$ cat src/rtl/fio_host_ctrl.sv
// Host-side FileIO sequencer: loads TM/ICache/MEM/CLE from a valid/ready stream,
// kicks off execution, then streams a fixed MEM window back out with backpressure.
module fio_host_ctrl #(
  parameter int DATA_W          = 256,
  parameter int ICACHE_DEPTH    = 1024,
  parameter int MEM_TOTAL_DEPTH = 512,
  parameter int CLE_DEPTH       = 256,
  parameter int MEM_RD_LAT      = 1,
  parameter int START_CYCLES    = 2,
  parameter int DUMP_BASE       = 1,
  parameter int DUMP_COUNT      = 256,
  localparam int IA_W = $clog2(ICACHE_DEPTH),
  localparam int MA_W = $clog2(MEM_TOTAL_DEPTH),
  localparam int CA_W = $clog2(CLE_DEPTH)
) (
  input  logic              clk,
  input  logic              rst,
  input  logic              s_valid,
  output logic              s_ready,
  input  logic [DATA_W-1:0] s_data,
  output logic              m_valid,
  input  logic              m_ready,
  output logic [DATA_W-1:0] m_data,
  output logic              m_last,
  output logic              Wen_FIO_TM,
  output logic [28:0]       Din_FIO_TM,
  output logic              start_FIO_TM,
  output logic              clear_FIO_TM,
  input  logic              finished_TM_FIO,
  output logic              Wen_FIO_ICache,
  output logic [IA_W-1:0]   Addr_FIO_ICache,
  output logic [31:0]       Din_FIO_ICache,
  output logic              Wen_FIO_MEM,
  output logic [MA_W-1:0]   Addr_FIO_MEM,
  output logic [DATA_W-1:0] Din_FIO_MEM,
  input  logic [DATA_W-1:0] Dout_FIO_MEM,
  output logic              Wen_FIO_CLE,
  output logic [CA_W-1:0]   Addr_FIO_CLE,
  output logic [4:0]        Din_FIO_CLE,
  output logic              busy,
  output logic              done,
  output logic              err
);

  typedef enum logic [2:0] {S_HDR, S_LOAD, S_START, S_RUN, S_DUMP, S_DONE} state_t;

  state_t              state_q, state_d;
  logic                live_q, live_d;
  logic [1:0]          tgt_q, tgt_d;
  logic [11:0]         base_q, base_d;
  logic [15:0]         n_q, n_d, k_q, k_d, lat_q, lat_d;
  logic                err_q, err_d, clear_q, clear_d;
  logic                wen_tm_q, wen_tm_d, wen_ic_q, wen_ic_d;
  logic                wen_mem_q, wen_mem_d, wen_cle_q, wen_cle_d;
  logic [28:0]         din_tm_q, din_tm_d;
  logic [IA_W-1:0]     addr_ic_q, addr_ic_d;
  logic [31:0]         din_ic_q, din_ic_d;
  logic [MA_W-1:0]     addr_mem_q, addr_mem_d;
  logic [DATA_W-1:0]   din_mem_q, din_mem_d, mdata_q, mdata_d;
  logic [CA_W-1:0]     addr_cle_q, addr_cle_d;
  logic [4:0]          din_cle_q, din_cle_d;
  logic                mvalid_q, mvalid_d, mlast_q, mlast_d;

  logic [1:0]  h_tgt;
  logic        h_go, h_clr, acc;
  logic [11:0] h_base;
  logic [15:0] h_n;
  logic [31:0] h_depth;

  assign h_tgt  = s_data[1:0];
  assign h_go   = s_data[2];
  assign h_clr  = s_data[3];
  assign h_base = s_data[15:4];
  assign h_n    = s_data[31:16];
  assign acc    = s_valid & s_ready;

  // TM has no address port, so it can never overflow.
  always_comb begin
    h_depth = 32'hFFFF_FFFF;
    case (h_tgt)
      2'd1:    h_depth = 32'(ICACHE_DEPTH);
      2'd2:    h_depth = 32'(MEM_TOTAL_DEPTH);
      2'd3:    h_depth = 32'(CLE_DEPTH);
      default: h_depth = 32'hFFFF_FFFF;
    endcase
  end

  always_ff @(posedge clk or negedge rst) begin
    if (!rst) begin
      state_q <= S_HDR;   live_q <= 1'b0;     tgt_q <= '0;      base_q <= '0;
      n_q <= '0;          k_q <= '0;          lat_q <= '0;      err_q <= 1'b0;
      clear_q <= 1'b0;    wen_tm_q <= 1'b0;   din_tm_q <= '0;
      wen_ic_q <= 1'b0;   addr_ic_q <= '0;    din_ic_q <= '0;
      wen_mem_q <= 1'b0;  addr_mem_q <= '0;   din_mem_q <= '0;
      wen_cle_q <= 1'b0;  addr_cle_q <= '0;   din_cle_q <= '0;
      mvalid_q <= 1'b0;   mdata_q <= '0;      mlast_q <= 1'b0;
    end else begin
      state_q <= state_d; live_q <= live_d;   tgt_q <= tgt_d;   base_q <= base_d;
      n_q <= n_d;         k_q <= k_d;         lat_q <= lat_d;   err_q <= err_d;
      clear_q <= clear_d; wen_tm_q <= wen_tm_d; din_tm_q <= din_tm_d;
      wen_ic_q <= wen_ic_d;   addr_ic_q <= addr_ic_d;   din_ic_q <= din_ic_d;
      wen_mem_q <= wen_mem_d; addr_mem_q <= addr_mem_d; din_mem_q <= din_mem_d;
      wen_cle_q <= wen_cle_d; addr_cle_q <= addr_cle_d; din_cle_q <= din_cle_d;
      mvalid_q <= mvalid_d;   mdata_q <= mdata_d;       mlast_q <= mlast_d;
    end
  end

  always_comb begin
    state_d = state_q;  live_d = 1'b1;       tgt_d = tgt_q;      base_d = base_q;
    n_d = n_q;          k_d = k_q;           lat_d = lat_q;      err_d = err_q;
    clear_d = 1'b0;     wen_tm_d = 1'b0;     din_tm_d = din_tm_q;
    wen_ic_d = 1'b0;    addr_ic_d = addr_ic_q;   din_ic_d = din_ic_q;
    wen_mem_d = 1'b0;   addr_mem_d = addr_mem_q; din_mem_d = din_mem_q;
    wen_cle_d = 1'b0;   addr_cle_d = addr_cle_q; din_cle_d = din_cle_q;
    mvalid_d = mvalid_q; mdata_d = mdata_q;  mlast_d = mlast_q;
    case (state_q)
      S_HDR, S_DONE: begin
        if (acc) begin
          clear_d = h_clr;
          tgt_d   = h_tgt;
          base_d  = h_base;
          n_d     = h_n;
          k_d     = '0;
          if (h_go) begin
            state_d = S_START;
          end else if (h_n != 16'd0) begin
            state_d = S_LOAD;
            if ((32'(h_base) + 32'(h_n)) > h_depth) err_d = 1'b1;
          end else begin
            state_d = S_HDR;
          end
        end
      end
      S_LOAD: begin
        if (acc) begin
          case (tgt_q)
            2'd0: begin wen_tm_d = 1'b1; din_tm_d = s_data[28:0]; end
            2'd1: begin
              wen_ic_d  = 1'b1;
              addr_ic_d = IA_W'(32'(base_q) + 32'(k_q));
              din_ic_d  = s_data[31:0];
            end
            2'd2: begin
              wen_mem_d  = 1'b1;
              addr_mem_d = MA_W'(32'(base_q) + 32'(k_q));
              din_mem_d  = s_data;
            end
            default: begin
              wen_cle_d  = 1'b1;
              addr_cle_d = CA_W'(32'(base_q) + 32'(k_q));
              din_cle_d  = s_data[4:0];
            end
          endcase
          k_d = k_q + 16'd1;
          if (k_q == n_q - 16'd1) state_d = S_HDR;
        end
      end
      S_START: begin
        k_d = k_q + 16'd1;
        if (k_q == 16'(START_CYCLES - 1)) begin
          state_d = S_RUN;
          k_d     = '0;
        end
      end
      S_RUN: begin
        if (finished_TM_FIO) begin
          state_d    = S_DUMP;
          addr_mem_d = MA_W'(DUMP_BASE);
          lat_d      = '0;
          k_d        = '0;
        end
      end
      S_DUMP: begin
        // One read in flight: capture after the latency, then hold until taken.
        if (!mvalid_q) begin
          if (lat_q == 16'(MEM_RD_LAT)) begin
            mdata_d  = Dout_FIO_MEM;
            mvalid_d = 1'b1;
            mlast_d  = (k_q == 16'(DUMP_COUNT - 1));
          end else begin
            lat_d = lat_q + 16'd1;
          end
        end else if (m_ready) begin
          mvalid_d = 1'b0;
          mlast_d  = 1'b0;
          if (mlast_q) begin
            state_d = S_DONE;
          end else begin
            addr_mem_d = addr_mem_q + MA_W'(1);
            k_d        = k_q + 16'd1;
            lat_d      = '0;
          end
        end
      end
      default: state_d = S_HDR;
    endcase
  end

  always_comb begin
    s_ready      = live_q && (state_q == S_HDR || state_q == S_LOAD || state_q == S_DONE);
    busy         = (state_q == S_LOAD) || (state_q == S_START) ||
                   (state_q == S_RUN)  || (state_q == S_DUMP);
    done         = (state_q == S_DONE);
    start_FIO_TM = (state_q == S_START);
  end

  assign m_valid         = mvalid_q;
  assign m_data          = mdata_q;
  assign m_last          = mlast_q;
  assign Wen_FIO_TM      = wen_tm_q;
  assign Din_FIO_TM      = din_tm_q;
  assign clear_FIO_TM    = clear_q;
  assign Wen_FIO_ICache  = wen_ic_q;
  assign Addr_FIO_ICache = addr_ic_q;
  assign Din_FIO_ICache  = din_ic_q;
  assign Wen_FIO_MEM     = wen_mem_q;
  assign Addr_FIO_MEM    = addr_mem_q;
  assign Din_FIO_MEM     = din_mem_q;
  assign Wen_FIO_CLE     = wen_cle_q;
  assign Addr_FIO_CLE    = addr_cle_q;
  assign Din_FIO_CLE     = din_cle_q;
  assign err             = err_q;

endmodule

$ cat config.mk
export PLATFORM = asap7
export DESIGN_NAME = fio_host_ctrl
export DESIGN_NICKNAME = d
export VERILOG_FILES = /design/src/rtl/fio_host_ctrl.sv
export SDC_FILE = /design/constraint.sdc
export NUM_CORES = 1
export LEC_CHECK = 0
export CAP_MARGIN = 20
export CORE_ASPECT_RATIO = 0.8
export CORE_UTILIZATION = 35
export CORNER = BC
export DETAILED_ROUTE_END_ITERATION = 6
export DONT_BUFFER_PORTS = 1
export PLACE_DENSITY = 0.53
export RECOVER_POWER = 25
export SYNTH_ARGS = -nofsm -noshare
export SYNTH_HDL_FRONTEND = slang
export SYNTH_SLANG_ARGS = --single-unit
export TNS_END_PERCENT = 1
$ cat constraint.sdc
# times in ps, capacitances in fF
create_clock -name clk -period 310 [get_ports clk]
set_clock_uncertainty 15 [all_clocks]
set_input_delay 62 -clock clk [delete_from_list [all_inputs] [get_ports clk]]
set_output_delay 62 -clock clk [all_outputs]
set_load 1 [all_outputs]
# Word level (Yosys, flattened, before mapping)
# Index checks and enable logic that the tools add are counted.
# W data, S select, Z words.
totals:
  register_bits: 677
  input_bits: 517
  out_inout_bits: 617
  wordCells: 141
classes:
  addsub: 6
  n_lt_le_gt_ge: 1
  eq_ne: 28
  mux: 52
  n_bitwise: 4
  reduce_logical: 27
ops:
  columns: ["op", "count"]
  rows:
  - ["$mux W16", 11]
  - ["$pmux W32 S3", 1]
  - ["$pmux W16 S5", 1]
  - ["$mux W9", 6]
  - ["$add A16 B1 Y16 const B", 2]
  - ["$eq A16 B1 Y1 const B", 2]
  - ["$gt A17 B32 Y1", 1]
  - ["$pmux W16 S2", 1]
  - ["$pmux W9 S3", 1]
  - ["$mux W3", 8]
  - ["$mux W1", 21]
  - ["$ne A2 B2 Y1 const B", 9]
  - ["$reduce_and A3 Y1", 6]
  - ["$add A12 B16 Y17", 1]
  - ["$eq A16 B16 Y1", 1]
  - ["$eq A16 B8 Y1 const B", 1]
  - ["$reduce_bool A16 Y1", 1]
  - ["$sub A16 B1 Y16 const B", 1]
  - ["$pmux W3 S5", 1]
  - ["$reduce_and A7 Y1", 2]
  - ["$add A10 B10 Y10", 1]
  - ["$reduce_and A5 Y1", 2]
  - ["$add A9 B1 Y9 const B", 1]
  - ["$ne A3 B3 Y1 const B", 3]
  - ["20 further kinds", 33]

# Longest topological paths before layout
# Gate-level depths: netlist (run 1).
logic_depth:
  depth_word: 7
  ltp_mapped: 14
  mapped_depth_nobuf: 13

# Worst setup path after synthesis (run 1)
# No wires, ideal clock.
synth_timing:
  path_type: "input-to-reg"
  start: "input s_data[16]"
  end: "register err_q, in the netlist err"
  setup_ps: 14.7
  t_arrival_ps: 317.2
  t_required_ps: 280.3
  setup_slack_ps: -36.9
  path_stages: 12
  n_path_buf: 1
  cell_sequence: "BUFx2 NAND2x1 FAx1 MAJx2 MAJx2 OA21x2 OA211x2 OA211x2 MAJx2 MAJx2 XOR2x2 OA31x2"
synth_between:
  elab_chain_cells: 3
  elab_cells_between_ends: 4
  cone_classes: "add/sub (1); order compare (1); reduce/logical (2)"
synth_lines:
  columns: ["item", "line", "text"]
  rows:
  - ["from (decl)", "20", "input logic [DATA_W-1:0] s_data,"]
  - ["$add A12 B16 Y17", "128", "if ((32'(h_base) + 32'(h_n)) > h_depth) err_d = 1'b1;"]
  - ["$gt A17 B32 Y1", "128", null]
  - ["$reduce_and A5 Y1 (no line) *", null, null]
  - ["to (signal assigned)", "99", "n_q <= n_d; k_q <= k_d; lat_q <= lat_d; err_q <= err_d;"]
  - ["to (decl)", "52", "logic err_q, err_d, clear_q, clear_d;"]
# Every way passes the cells marked *; elsewhere a longest branch is shown, timed or not.
# A chain may end at the register's enable or synchronous reset.

# Final worst setup path (run 1)
layout_timing:
  start: "register state_q[2]"
  end: "register din_mem_q[131], in the netlist Din_FIO_MEM[131]"
layout_between:
  elab_chain_cells: 6
  elab_cells_between_ends: 8
  cone_classes: "eq/ne (2); bitwise (1); reduce/logical (5)"
layout_lines:
  columns: ["item", "line", "text"]
  rows:
  - ["from (decl)", "47", "state_t state_q, state_d;"]
  - ["from (signal assigned)", "98", "state_q <= state_d; live_q <= live_d; tgt_q <= tgt_d; base_q <= base_d;"]
  - ["$eq A3 B1 Y1 or $logic_not A3 Y1 (tied branches)", "116, 200", null]
  - ["$logic_or A1 B1 Y1 (2 in a row)", "200", "s_ready = live_q && (state_q == S_HDR || state_q == S_LOAD || state_q == S_DONE);"]
  - ["$logic_and A1 B1 Y1", "200", null]
  - ["$and A1 B1 Y1", "75", "assign acc = s_valid & s_ready;"]
  - ["$reduce_and A3 Y1 (no line) *", null, null]
  - ["to (signal assigned)", "102", "wen_mem_q <= wen_mem_d; addr_mem_q <= addr_mem_d; din_mem_q <= din_mem_d;"]
  - ["to (decl)", "59", "logic [DATA_W-1:0] din_mem_q, din_mem_d, mdata_q, mdata_d;"]
# Marked as above.

==> results of run 1 <==
cells by family (layout without fill, tap and decap cells):
kind of cell    count (synthesis)  count (layout)  synth area share
fa+ha+maj                      23              23          0.007450
other cells                     1             678        0.00009633
simple gates                  798             798            0.1562
buf+inv                       842            2216           0.09315
compound gates                760             760            0.1552
flops                         677             677            0.5652
xor+xnor                       64              64           0.02267
worst max-delay path, stage by stage, from the launching register on:
cell         delay (ps)
DFFASRHQNx1          48
INVx3                 7
NAND2x1              14
AND3x1               23
AND2x4               20
NAND2x1               7
OR3x4                41
BUFx10               26
AO21x1               42
cells in the mapped netlist, drive strengths merged, types with 17 or more instances:
master | count | share of area
AND2 | 281 | 0.054
AND3 | 67 | 0.013
AO21 | 651 | 0.13
BUF | 176 | 0.029
DFFASRHQN | 677 | 0.57
INV | 666 | 0.064
MAJ | 18 | 0.0052
NAND2 | 36 | 0.0071
NOR2 | 332 | 0.064
OA21 | 33 | 0.0074
OAI21 | 17 | 0.0044
OR2 | 18 | 0.0039
OR3 | 28 | 0.0055
XNOR2 | 40 | 0.014
XOR2 | 24 | 0.0085
routing by layer:
layer  vias to the layer above  part of all wire  global-route usage
M6                           8            0.0015            0.002276
M3                        3557              0.45              0.2371
M5                          14             0.068             0.05760
M1                       13070                 -                   -
M4                         862              0.17             0.08445
M2                       20560              0.31              0.2693
M7                           -                 0                   0
power groups by stage:
stage | sequential [mW] | combinational, mW | clock, mW
final | 5.44 | 5.68 | 2.46
after global routing | 5.50 | 5.96 | 2.56
after detailed placement | 5.49 | 4.74 | 0
after floorplan | 5.43 | 3.72 | 0
after CTS | 5.43 | 5.52 | 2.47
after global placement | 5.48 | 4.72 | 0
flip-flops by register name, indices dropped and copies added (netlist names), 2 cells and up:
| name | cells |
|---|---|
| Addr_FIO_CLE | 8 |
| Addr_FIO_ICache | 10 |
| Addr_FIO_MEM | 9 |
| Din_FIO_CLE | 5 |
| Din_FIO_ICache | 32 |
| Din_FIO_MEM | 256 |
| Din_FIO_TM | 29 |
| base_q | 10 |
| k_q | 16 |
| lat_q | 16 |
| m_data | 256 |
| n_q | 16 |
| state_q | 3 |
| tgt_q | 2 |
what timing repair did:
item                       4_1_cts  5_1_grt
setup endpoints to repair        9      242
resized for setup                3       18
pin swaps                        3        7
setup buffers                    0        5
hold buffers                   832      520
hold endpoints to repair       679      430
cell type report:
cell class              count  area (um2)
well taps                 298       8.690
fillers                  6395       685.5
repair buffers           1487       112.3
tie cells                 678       29.66
clock inverters            14       1.793
inverters                 666       29.28
flip-flops and latches    677       256.6
clock buffers              49       13.22
multi-input cells        1645       155.5
worst min-delay path by stage:
stage / end / cells past startpoint
after CTS: m_data[253] / 2
after detailed placement: Addr_FIO_MEM[8] / 2
after global placement: Addr_FIO_MEM[8] / 2
after global routing: Din_FIO_MEM[71] / 4
final: Din_FIO_MEM[120] / 4
after floorplan: Addr_FIO_CLE[0] / 0
==> impl_metrics.json, run 1 <==
{
  "syn2layout_area_growth_pct": 33.70,
  "grt_use_total": 0.1301,
  "die_h_um": 34.22,
  "total_power_mw": 13.58,
  "cp-end-kind": "flop",
  "die_area_um2": 1446,
  "r2r_start": "state_q[2]",
  "final_area_um2": 607.1,
  "hold_violations": 0,
  "async_flop_share": 1.000,
  "comb_power_share": 0.418,
  "synth_cell_types": 43,
  "power.share.switching": 0.3652,
  "dp.cells": 4093,
  "drive_gt1_frac": 0.3827,
  "p_int_mw": 8.621,
  "sequentialPowerShare": 0.401,
  "synth-seq-area-share": 0.5652,
  "reg2reg_setup_slack_ps": -24,
  "worst_pin_slew_ps": 394.7,
  "nNetsFinal": 5714,
  "dp_slack_ps": -23.64,
  "cts_root_buf": "BUFx8",
  "critPathKind": "reg -> reg",
  "most-common-layout-cells": "BUFx2 (1371), TIEHIx1 (678), DFFASRHQNx1 (677), INVx1 (661), AO21x1 (651)",
  "status": "finished with violations",
  "place_congestion": 0.6315,
  "required_ps": 362,
  "wl_per_cell_um": 3.072,
  "cts_tree": "built",
  "slew_viol_final": 60,
  "p_sw_mw": 4.960,
  "finalSetupViolations": 82,
  "drv_cap": 0,
  "vias": 38060,
  "clockPowerShare": 0.181,
  "grt_pass1_vias": 30170,
  "wl_m2_mm": 5.323,
  "p_per_area_nw_per_um2": 22370,
  "insertedDiodeCount": 0,
  "rsz0062_at_grt": "yes",
  "yosysWarnings": 1,
  "worstSetupStartpointType": "flop",
  "worst_ep_arrival_time_ps": 386,
  "rr_worst_depth": 8,
  "clk_pin_slew_ps": 18,
  "core-area_um2": 1293,
  "final.min_clock_period_ps": 333.9,
  "crit_start": "state_q[2]",
  "first_iter_violations": 1162,
  "grt_pass1_wl_mm": 22.31,
  "rows": 119,
  "initial_core_util": 0.3513,
  "antenna_left": 0,
  "slew_headroom": -0.2336,
  "r2r-end": "Din_FIO_MEM[131]",
  "drc_errors": 0,
  "cts_buffers": 37,
  "wl_m4_mm": 2.838,
  "h-tree-depth": 2,
  "setup.worst_path.end": "Din_FIO_MEM[131]",
  "syn_area_um2": 454.1,
  "die_w_um": 42.27,
  "m3_length_mm": 7.602,
  "ctsLongestPathBuffers": 3,
  "synthCells": 3165,
  "gr-total-overflow": 0,
  "max_freq_mhz": 2995,
  "min_from": "s_data[120]",
  "final_cells": 5514,
  "dp_hpwl_mm": 12.51,
  "period_share": 1.077,
  "clkSinkCount": 677,
  "ir_worst_vdd_mv": 8.346,
  "numPortBuffers": 0,
  "via_per_inst": 6.903,
  "synth_seq_cells": 677,
  "final_common_cell": "BUFx2",
  "placed_area_um2": 493.1,
  "timing.setup.tns_ps": -916.4,
  "hold_slack_ps": 4.469,
  "fin_util": 0.4697,
  "wl_mm": 16.94,
  "crit_fanout": 92,
  "insertion_delay_ps": 76,
  "leakagePower_nw": 302.5,
  "violations": "slew limit, setup timing",
  "synthFlopType": "DFFASRHQNx1",
  "layout_setup_ws_ps": -23.87,
  "pin_count": 1134,
  "grt_max_degree": 100,
  "postSynthAreaPerCell_um2": 0.1435,
  "min_path_type": "in -> reg",
  "first_pass_iters": 4
}
Note: power is estimated with default switching activity, not from simulation.
==> run 2, diff against run 1 <==
--- a/config.mk
+++ b/config.mk
@@ -11,6 +11,7 @@
 export CORNER = BC
 export DETAILED_ROUTE_END_ITERATION = 6
 export DONT_BUFFER_PORTS = 1
+export MAX_ROUTING_LAYER = M5
 export PLACE_DENSITY = 0.53
 export RECOVER_POWER = 25
 export SYNTH_ARGS = -nofsm -noshare
==> impl_metrics.json, run 2 (same netlist as run 1, synthesis figures left out) <==
{
  "grt_pass1_vias": 30440,
  "pin_count": 1134,
  "die_h_um": 34.22,
  "cts_root_buf": "BUFx8",
  "p_per_area_nw_per_um2": 22480,
  "worstSetupStartpointType": "flop",
  "period_share": 1.125,
  "m3_length_mm": 7.606,
  "crit_start": "state_q[2]",
  "via_per_inst": 6.836,
  "insertion_delay_ps": 75,
  "die_w_um": 42.27,
  "clkSinkCount": 677,
  "fin_util": 0.4712,
  "r2r_start": "state_q[2]",
  "cp-end-kind": "flop",
  "rows": 119,
  "leakagePower_nw": 303.8,
  "first_iter_violations": 1157,
  "wl_mm": 17.01,
  "grt_use_total": 0.1703,
  "drive_gt1_frac": 0.3856,
  "dp_hpwl_mm": 12.50,
  "cpMostUsedCell": "NAND2x1",
  "fillCellCount": 6333,
  "min_path_type": "in -> reg",
  "gr-total-overflow": 0,
  "core-area_um2": 1293,
  "final_common_cell": "BUFx2",
  "rsz0062_at_grt": "yes",
  "grt_max_degree": 92,
  "required_ps": 360,
  "syn2layout_area_growth_pct": 34.13,
  "total_power_mw": 13.69,
  "insertedDiodeCount": 0,
  "critPathKind": "reg -> reg",
  "wl_per_cell_um": 3.072,
  "h-tree-depth": 2,
  "dp_slack_ps": -23.12,
  "slew_headroom": 0.1475,
  "max_stage_delay_ps": 49,
  "drv_cap": 0,
  "cts_buffers": 37,
  "status": "finished with violations",
  "max_freq_mhz": 2868,
  "final.min_clock_period_ps": 348.7,
  "first_pass_iters": 4,
  "most-common-layout-cells": "BUFx2 (1418), TIEHIx1 (678), DFFASRHQNx1 (677), INVx1 (661), AO21x1 (651)",
  "worst_pin_slew_ps": 272.8,
  "grt_pass1_wl_mm": 22.50,
  "ir_worst_vdd_mv": 7.376,
  "crit_fanout": 91,
  "timing.critical_path.slowest_stage_cell": "AO21x1",
  "cts_tree": "built",
  "hold_violations": 0,
  "final_area_um2": 609.1,
  "violations": "setup timing",
  "finalSetupViolations": 94,
  "place_congestion": 0.7116,
  "die_area_um2": 1446,
  "placed_area_um2": 492.3,
  "timing.setup.tns_ps": -1674,
  "wl_m4_mm": 2.885,
  "wl_m2_mm": 5.353,
  "worst_ep_arrival_time_ps": 398,
  "path_cells": "INVx3 > NAND2x1 > AND3x1 > AND2x4 > NAND2x1 > OR3x4 > BUFx12f > AO21x1",
  "nNetsFinal": 5736,
  "min_from": "Dout_FIO_MEM[210]",
  "layout_setup_ws_ps": -38.70,
  "drc_errors": 0,
  "ctsLongestPathBuffers": 3,
  "slew_viol_final": 0,
  "clk_pin_slew_ps": 22,
  "initial_core_util": 0.3513,
  "numPortBuffers": 0,
  "vias": 37850,
  "antenna_left": 0
}
==> run 2: cell types whose count changed in the layout (fill, tap and decap cells not counted), moves of 2 or more <==
cell / delta
BUFx2: +47
AND2x4: -2
AND2x2: +2
BUFx3: -19
INVx3: -4
BUFx10: -3
INVx4: -4
BUFx4f: -2
BUFx16f: +3
BUFx8: +2
==> run 2: worst paths after layout <==
path | to | slack (ps) | depth (start not counted)
max | Din_FIO_MEM[180] | -39 | 8
min | m_data[210] | 4 | 4
max reg2reg | Din_FIO_MEM[180] | -39 | 8
min reg2reg | Addr_FIO_MEM[8] | 33 | 2
max in group asynchronous | Din_FIO_MEM[71] | 83 | 5
min in group asynchronous | Din_FIO_MEM[83] | 44 | 4
==> run 2: per-layer routing <==
metal | vias to the layer above | track usage | part of all wire
M2 | 20400 | 0.2753 | 0.31
M3 | 3464 | 0.2364 | 0.45
M1 | 13110 | - | -
M5 | 0 | 0.05795 | 0.068
M7 | - | - | 0
M6 | 0 | - | 0
M4 | 876 | 0.08304 | 0.17
==> run 2: report_power, final <==
group          leakage (nW)  total, mW  internal [mW]  switching, mW
combinational           217       5.71           2.72           2.99
clock                  14.9       2.53           1.34           1.19
sequential             72.4       5.44           4.69          0.749
total                   304       13.7           8.76           4.93
==> run 2: through the flow <==
step           hold WS, ps  std cells
2_1_floorplan        30.10       3842
6_report             4.213       5537
5_1_grt             -1.554       5537
4_1_cts             -28.48       4972
3_5_place_dp         32.10       4078
3_3_place_gp         32.44       4078
==> run 2: timing repair <==
action | 4_1_cts | 5_1_grt
resized for setup | 4 | 13
endpoints found under the setup margin | 15 | 214
pin swaps | 2 | 6
gates cloned | 0 | 0
setup buffers | 1 | 0
endpoints found under the hold margin | 694 | 441
hold buffers | 829 | 564
==> run 2: cell type report <==
class,count,area [um2],area share
Clock buffer,59,14.81,0.02432
Clock inverter,5,0.5103,0.0008379
Inverter,666,29.28,0.04807
Multi-Input combinational cell,1645,155.4,0.2552
Sequential cell,677,256.6,0.4214
Tap cell,298,8.690,0.01427
Tie cell,678,29.66,0.04869
Timing Repair Buffer,1509,114.0,0.1873
==> run 2: critical path, delay by kind of cell (launching register included) <==
| family | cells | cell delay, ps |
|---|---|---|
| DFF | 1 | 48 |
| buffers and inverters | 2 | 29 |
| and+or+nand+nor | 5 | 109 |
| AOI/OAI and AO/OA | 1 | 49 |
==> run 3, diff against run 2 <==
--- a/config.mk
+++ b/config.mk
@@ -5,6 +5,7 @@
 export SDC_FILE = /design/constraint.sdc
 export NUM_CORES = 1
 export LEC_CHECK = 0
+export ABC_AREA = 1
 export CAP_MARGIN = 20
 export CORE_ASPECT_RATIO = 0.8
 export CORE_UTILIZATION = 35
==> impl_metrics.json, run 3 <==
{
  "status": "finished with violations",
  "violations": "capacitance limit, slew limit, setup timing",
  "rows": 120,
  "p_sw_mw": 4.654,
  "grt_use_total": 0.1611,
  "worst_pin_slew_ps": 472.8,
  "slew_headroom": -0.4775,
  "die_area_um2": 1482,
  "slew_viol_final": 187,
  "multi_input_area_um2": 162.6,
  "max_freq_mhz": 3213,
  "crit_fanout": 44,
  "finalSetupViolations": 12,
  "period_share": 1.004,
  "via_per_inst": 6.844,
  "postSynthAreaPerCell_um2": 0.1406,
  "cp-end-kind": "flop",
  "p_int_mw": 7.966,
  "hold_slack_ps": 2.115,
  "total_power_mw": 12.62,
  "initial_core_util": 0.3531,
  "clk_pin_slew_ps": 23,
  "synth-seq-area-share": 0.5510,
  "worst_ep_arrival_time_ps": 357,
  "numPortBuffers": 0,
  "final_common_cell": "BUFx2",
  "timing.setup.tns_ps": -7.938,
  "core-area_um2": 1319,
  "final_area_um2": 633.2,
  "rsz0062_at_grt": "yes",
  "layout_setup_ws_ps": -1.281,
  "synthDominantCellAreaShare": 0.5510,
  "placed_area_um2": 501.7,
  "antenna_left": 0,
  "insertedDiodeCount": 0,
  "ctsLongestPathBuffers": 3,
  "final.min_clock_period_ps": 311.3,
  "clkSinkCount": 677,
  "p_per_area_nw_per_um2": 19930,
  "dp_hpwl_mm": 11.86,
  "place_congestion": 0.6836,
  "yosys-top-cells-count": "INVx1 (726), DFFASRHQNx1 (677), AO21x1 (652)",
  "worstSetupStartpointType": "flop",
  "grt_pass1_wl_mm": 22.07,
  "insertion_delay_ps": 77,
  "power.share.switching": 0.3687,
  "drc_errors": 0,
  "ff_latch_area_um2": 256.6,
  "synthFlopType": "DFFASRHQNx1",
  "wl_per_cell_um": 2.858,
  "drv_cap": 1,
  "yosysWarnings": 1,
  "ir_worst_vdd_mv": 7.556,
  "syn2layout_area_growth_pct": 35.93,
  "dp_slack_ps": 5.501,
  "die_w_um": 42.79,
  "h-tree-depth": 2,
  "yosys.area.top_type": "DFFASRHQNx1",
  "critPathKind": "reg -> reg",
  "sequentialPowerShare": 0.384,
  "hold_violations": 0,
  "gr-total-overflow": 0,
  "nNetsFinal": 6029,
  "wl_mm": 16.68,
  "dp.cells": 4198,
  "first_pass_iters": 4,
  "clockPowerShare": 0.203,
  "drive_gt1_frac": 0.3408,
  "leakagePower_nw": 319.3,
  "first_iter_violations": 1220,
  "fillCellCount": 6471,
  "cts_root_buf": "BUFx8",
  "cts_buffers": 37,
  "die_h_um": 34.63,
  "yosys.cell_count.top_type": "INVx1",
  "vias": 39930,
  "syn_area_um2": 465.8,
  "netlist_top_cells_area": "DFFASRHQNx1 (55%), AO21x1 (12%), NOR2x1 (7.5%)",
  "required_ps": 355,
  "final_cells": 5835,
  "comb_power_share": 0.413,
  "async_flop_share": 1.000,
  "synthCells": 3313,
  "grt_max_degree": 167,
  "synth_seq_cells": 677,
  "grt_pass1_vias": 31200,
  "fin_util": 0.4800,
  "min_path_type": "in -> reg",
  "most-common-layout-cells": "BUFx2 (1567), INVx1 (724), TIEHIx1 (678), DFFASRHQNx1 (677), AO21x1 (651)",
  "synth_cell_types": 43,
  "pin_count": 1134,
  "cts_tree": "built"
}
[run 3: cell count changes after synthesis, sizes merged, moves of 17 or more]
cell   delta
INV      +68
OR3      -27
XNOR2    -35
AND3    +233
MAJ      -17
NOR2     +74
NAND3    +23
AND2    -249
NAND2    +54
AOI21    +31
[run 3: routing by layer]
layer  track usage  up-vias  wire length (um)  part of all wire
M5         0.04564        0              1152             0.069
M6               -        0                 0                 0
M4         0.06338      893              2552              0.15
M2          0.2677    21460              5306              0.32
M1               -    13950                 -                 -
M7               -        -                 0                 0
M3          0.2357     3625              7666              0.46
[run 3: final timing paths]
kind,from,to,slack [ps],cells after the start
max,state_q[2],Din_FIO_MEM[75],-1,9
min,s_data[162],Din_FIO_MEM[162],2,4
max reg2reg,state_q[2],Din_FIO_MEM[75],-1,9
min reg2reg,err,err,23,1
max in group asynchronous,rst,Din_FIO_MEM[182],-0.8,7
min in group asynchronous,rst,Addr_FIO_CLE[7],9,2
[run 3: repair_timing]
item / CTS / global route
hold endpoints to repair: 700 / 451
gates resized for setup: 2 / 11
hold buffers: 856 / 704
gates cloned: 0 / 3
pin swaps: 1 / 7
setup endpoints to repair: 2 / 226
setup buffers: 4 / 2
[run 3: layout make-up]
type                       instances  share of cell area
multi-input combinational       1714              0.2569
timing repair buffer            1665              0.2002
tap                              301             0.01386
inverter                         734             0.05110
tie                              678             0.04684
clock buffer                      54             0.02259
sequential                       677              0.4053
clock inverter                    12            0.003178
[run 3: critical path: stages, from the launching register on]
cell	delay, ps
DFFASRHQNx1	52
INVx4	14
AO21x2	25
NOR2x2	12
AND3x4	32
BUFx3	34
AND3x1	32
BUFx2	14
AO21x1	12
BUFx2	13
[run 3: power groups by stage]
stage	Combinational (mW)	Sequential, mW	Clock, mW
2_1_floorplan	3.35	4.83	0
3_3_place_gp	4.07	4.90	0
3_5_place_dp	4.08	4.91	0
4_1_cts	4.79	4.84	2.57
5_1_grt	5.45	4.90	2.66
6_report	5.22	4.85	2.56
[run 3: cells by family (layout without fill, tap and decap cells)]
kind of cell	after synthesis	in the layout	share of synthesized area
AOI/OAI and AO/OA	786	786	0.1561
xor gates and xnor gates	43	43	0.01481
adders and majority gates	6	6	0.002473
buffers and inverters	921	2465	0.1004
DFF	677	677	0.5510
other	1	678	0.00009391
and+or+nand+nor	879	879	0.1752
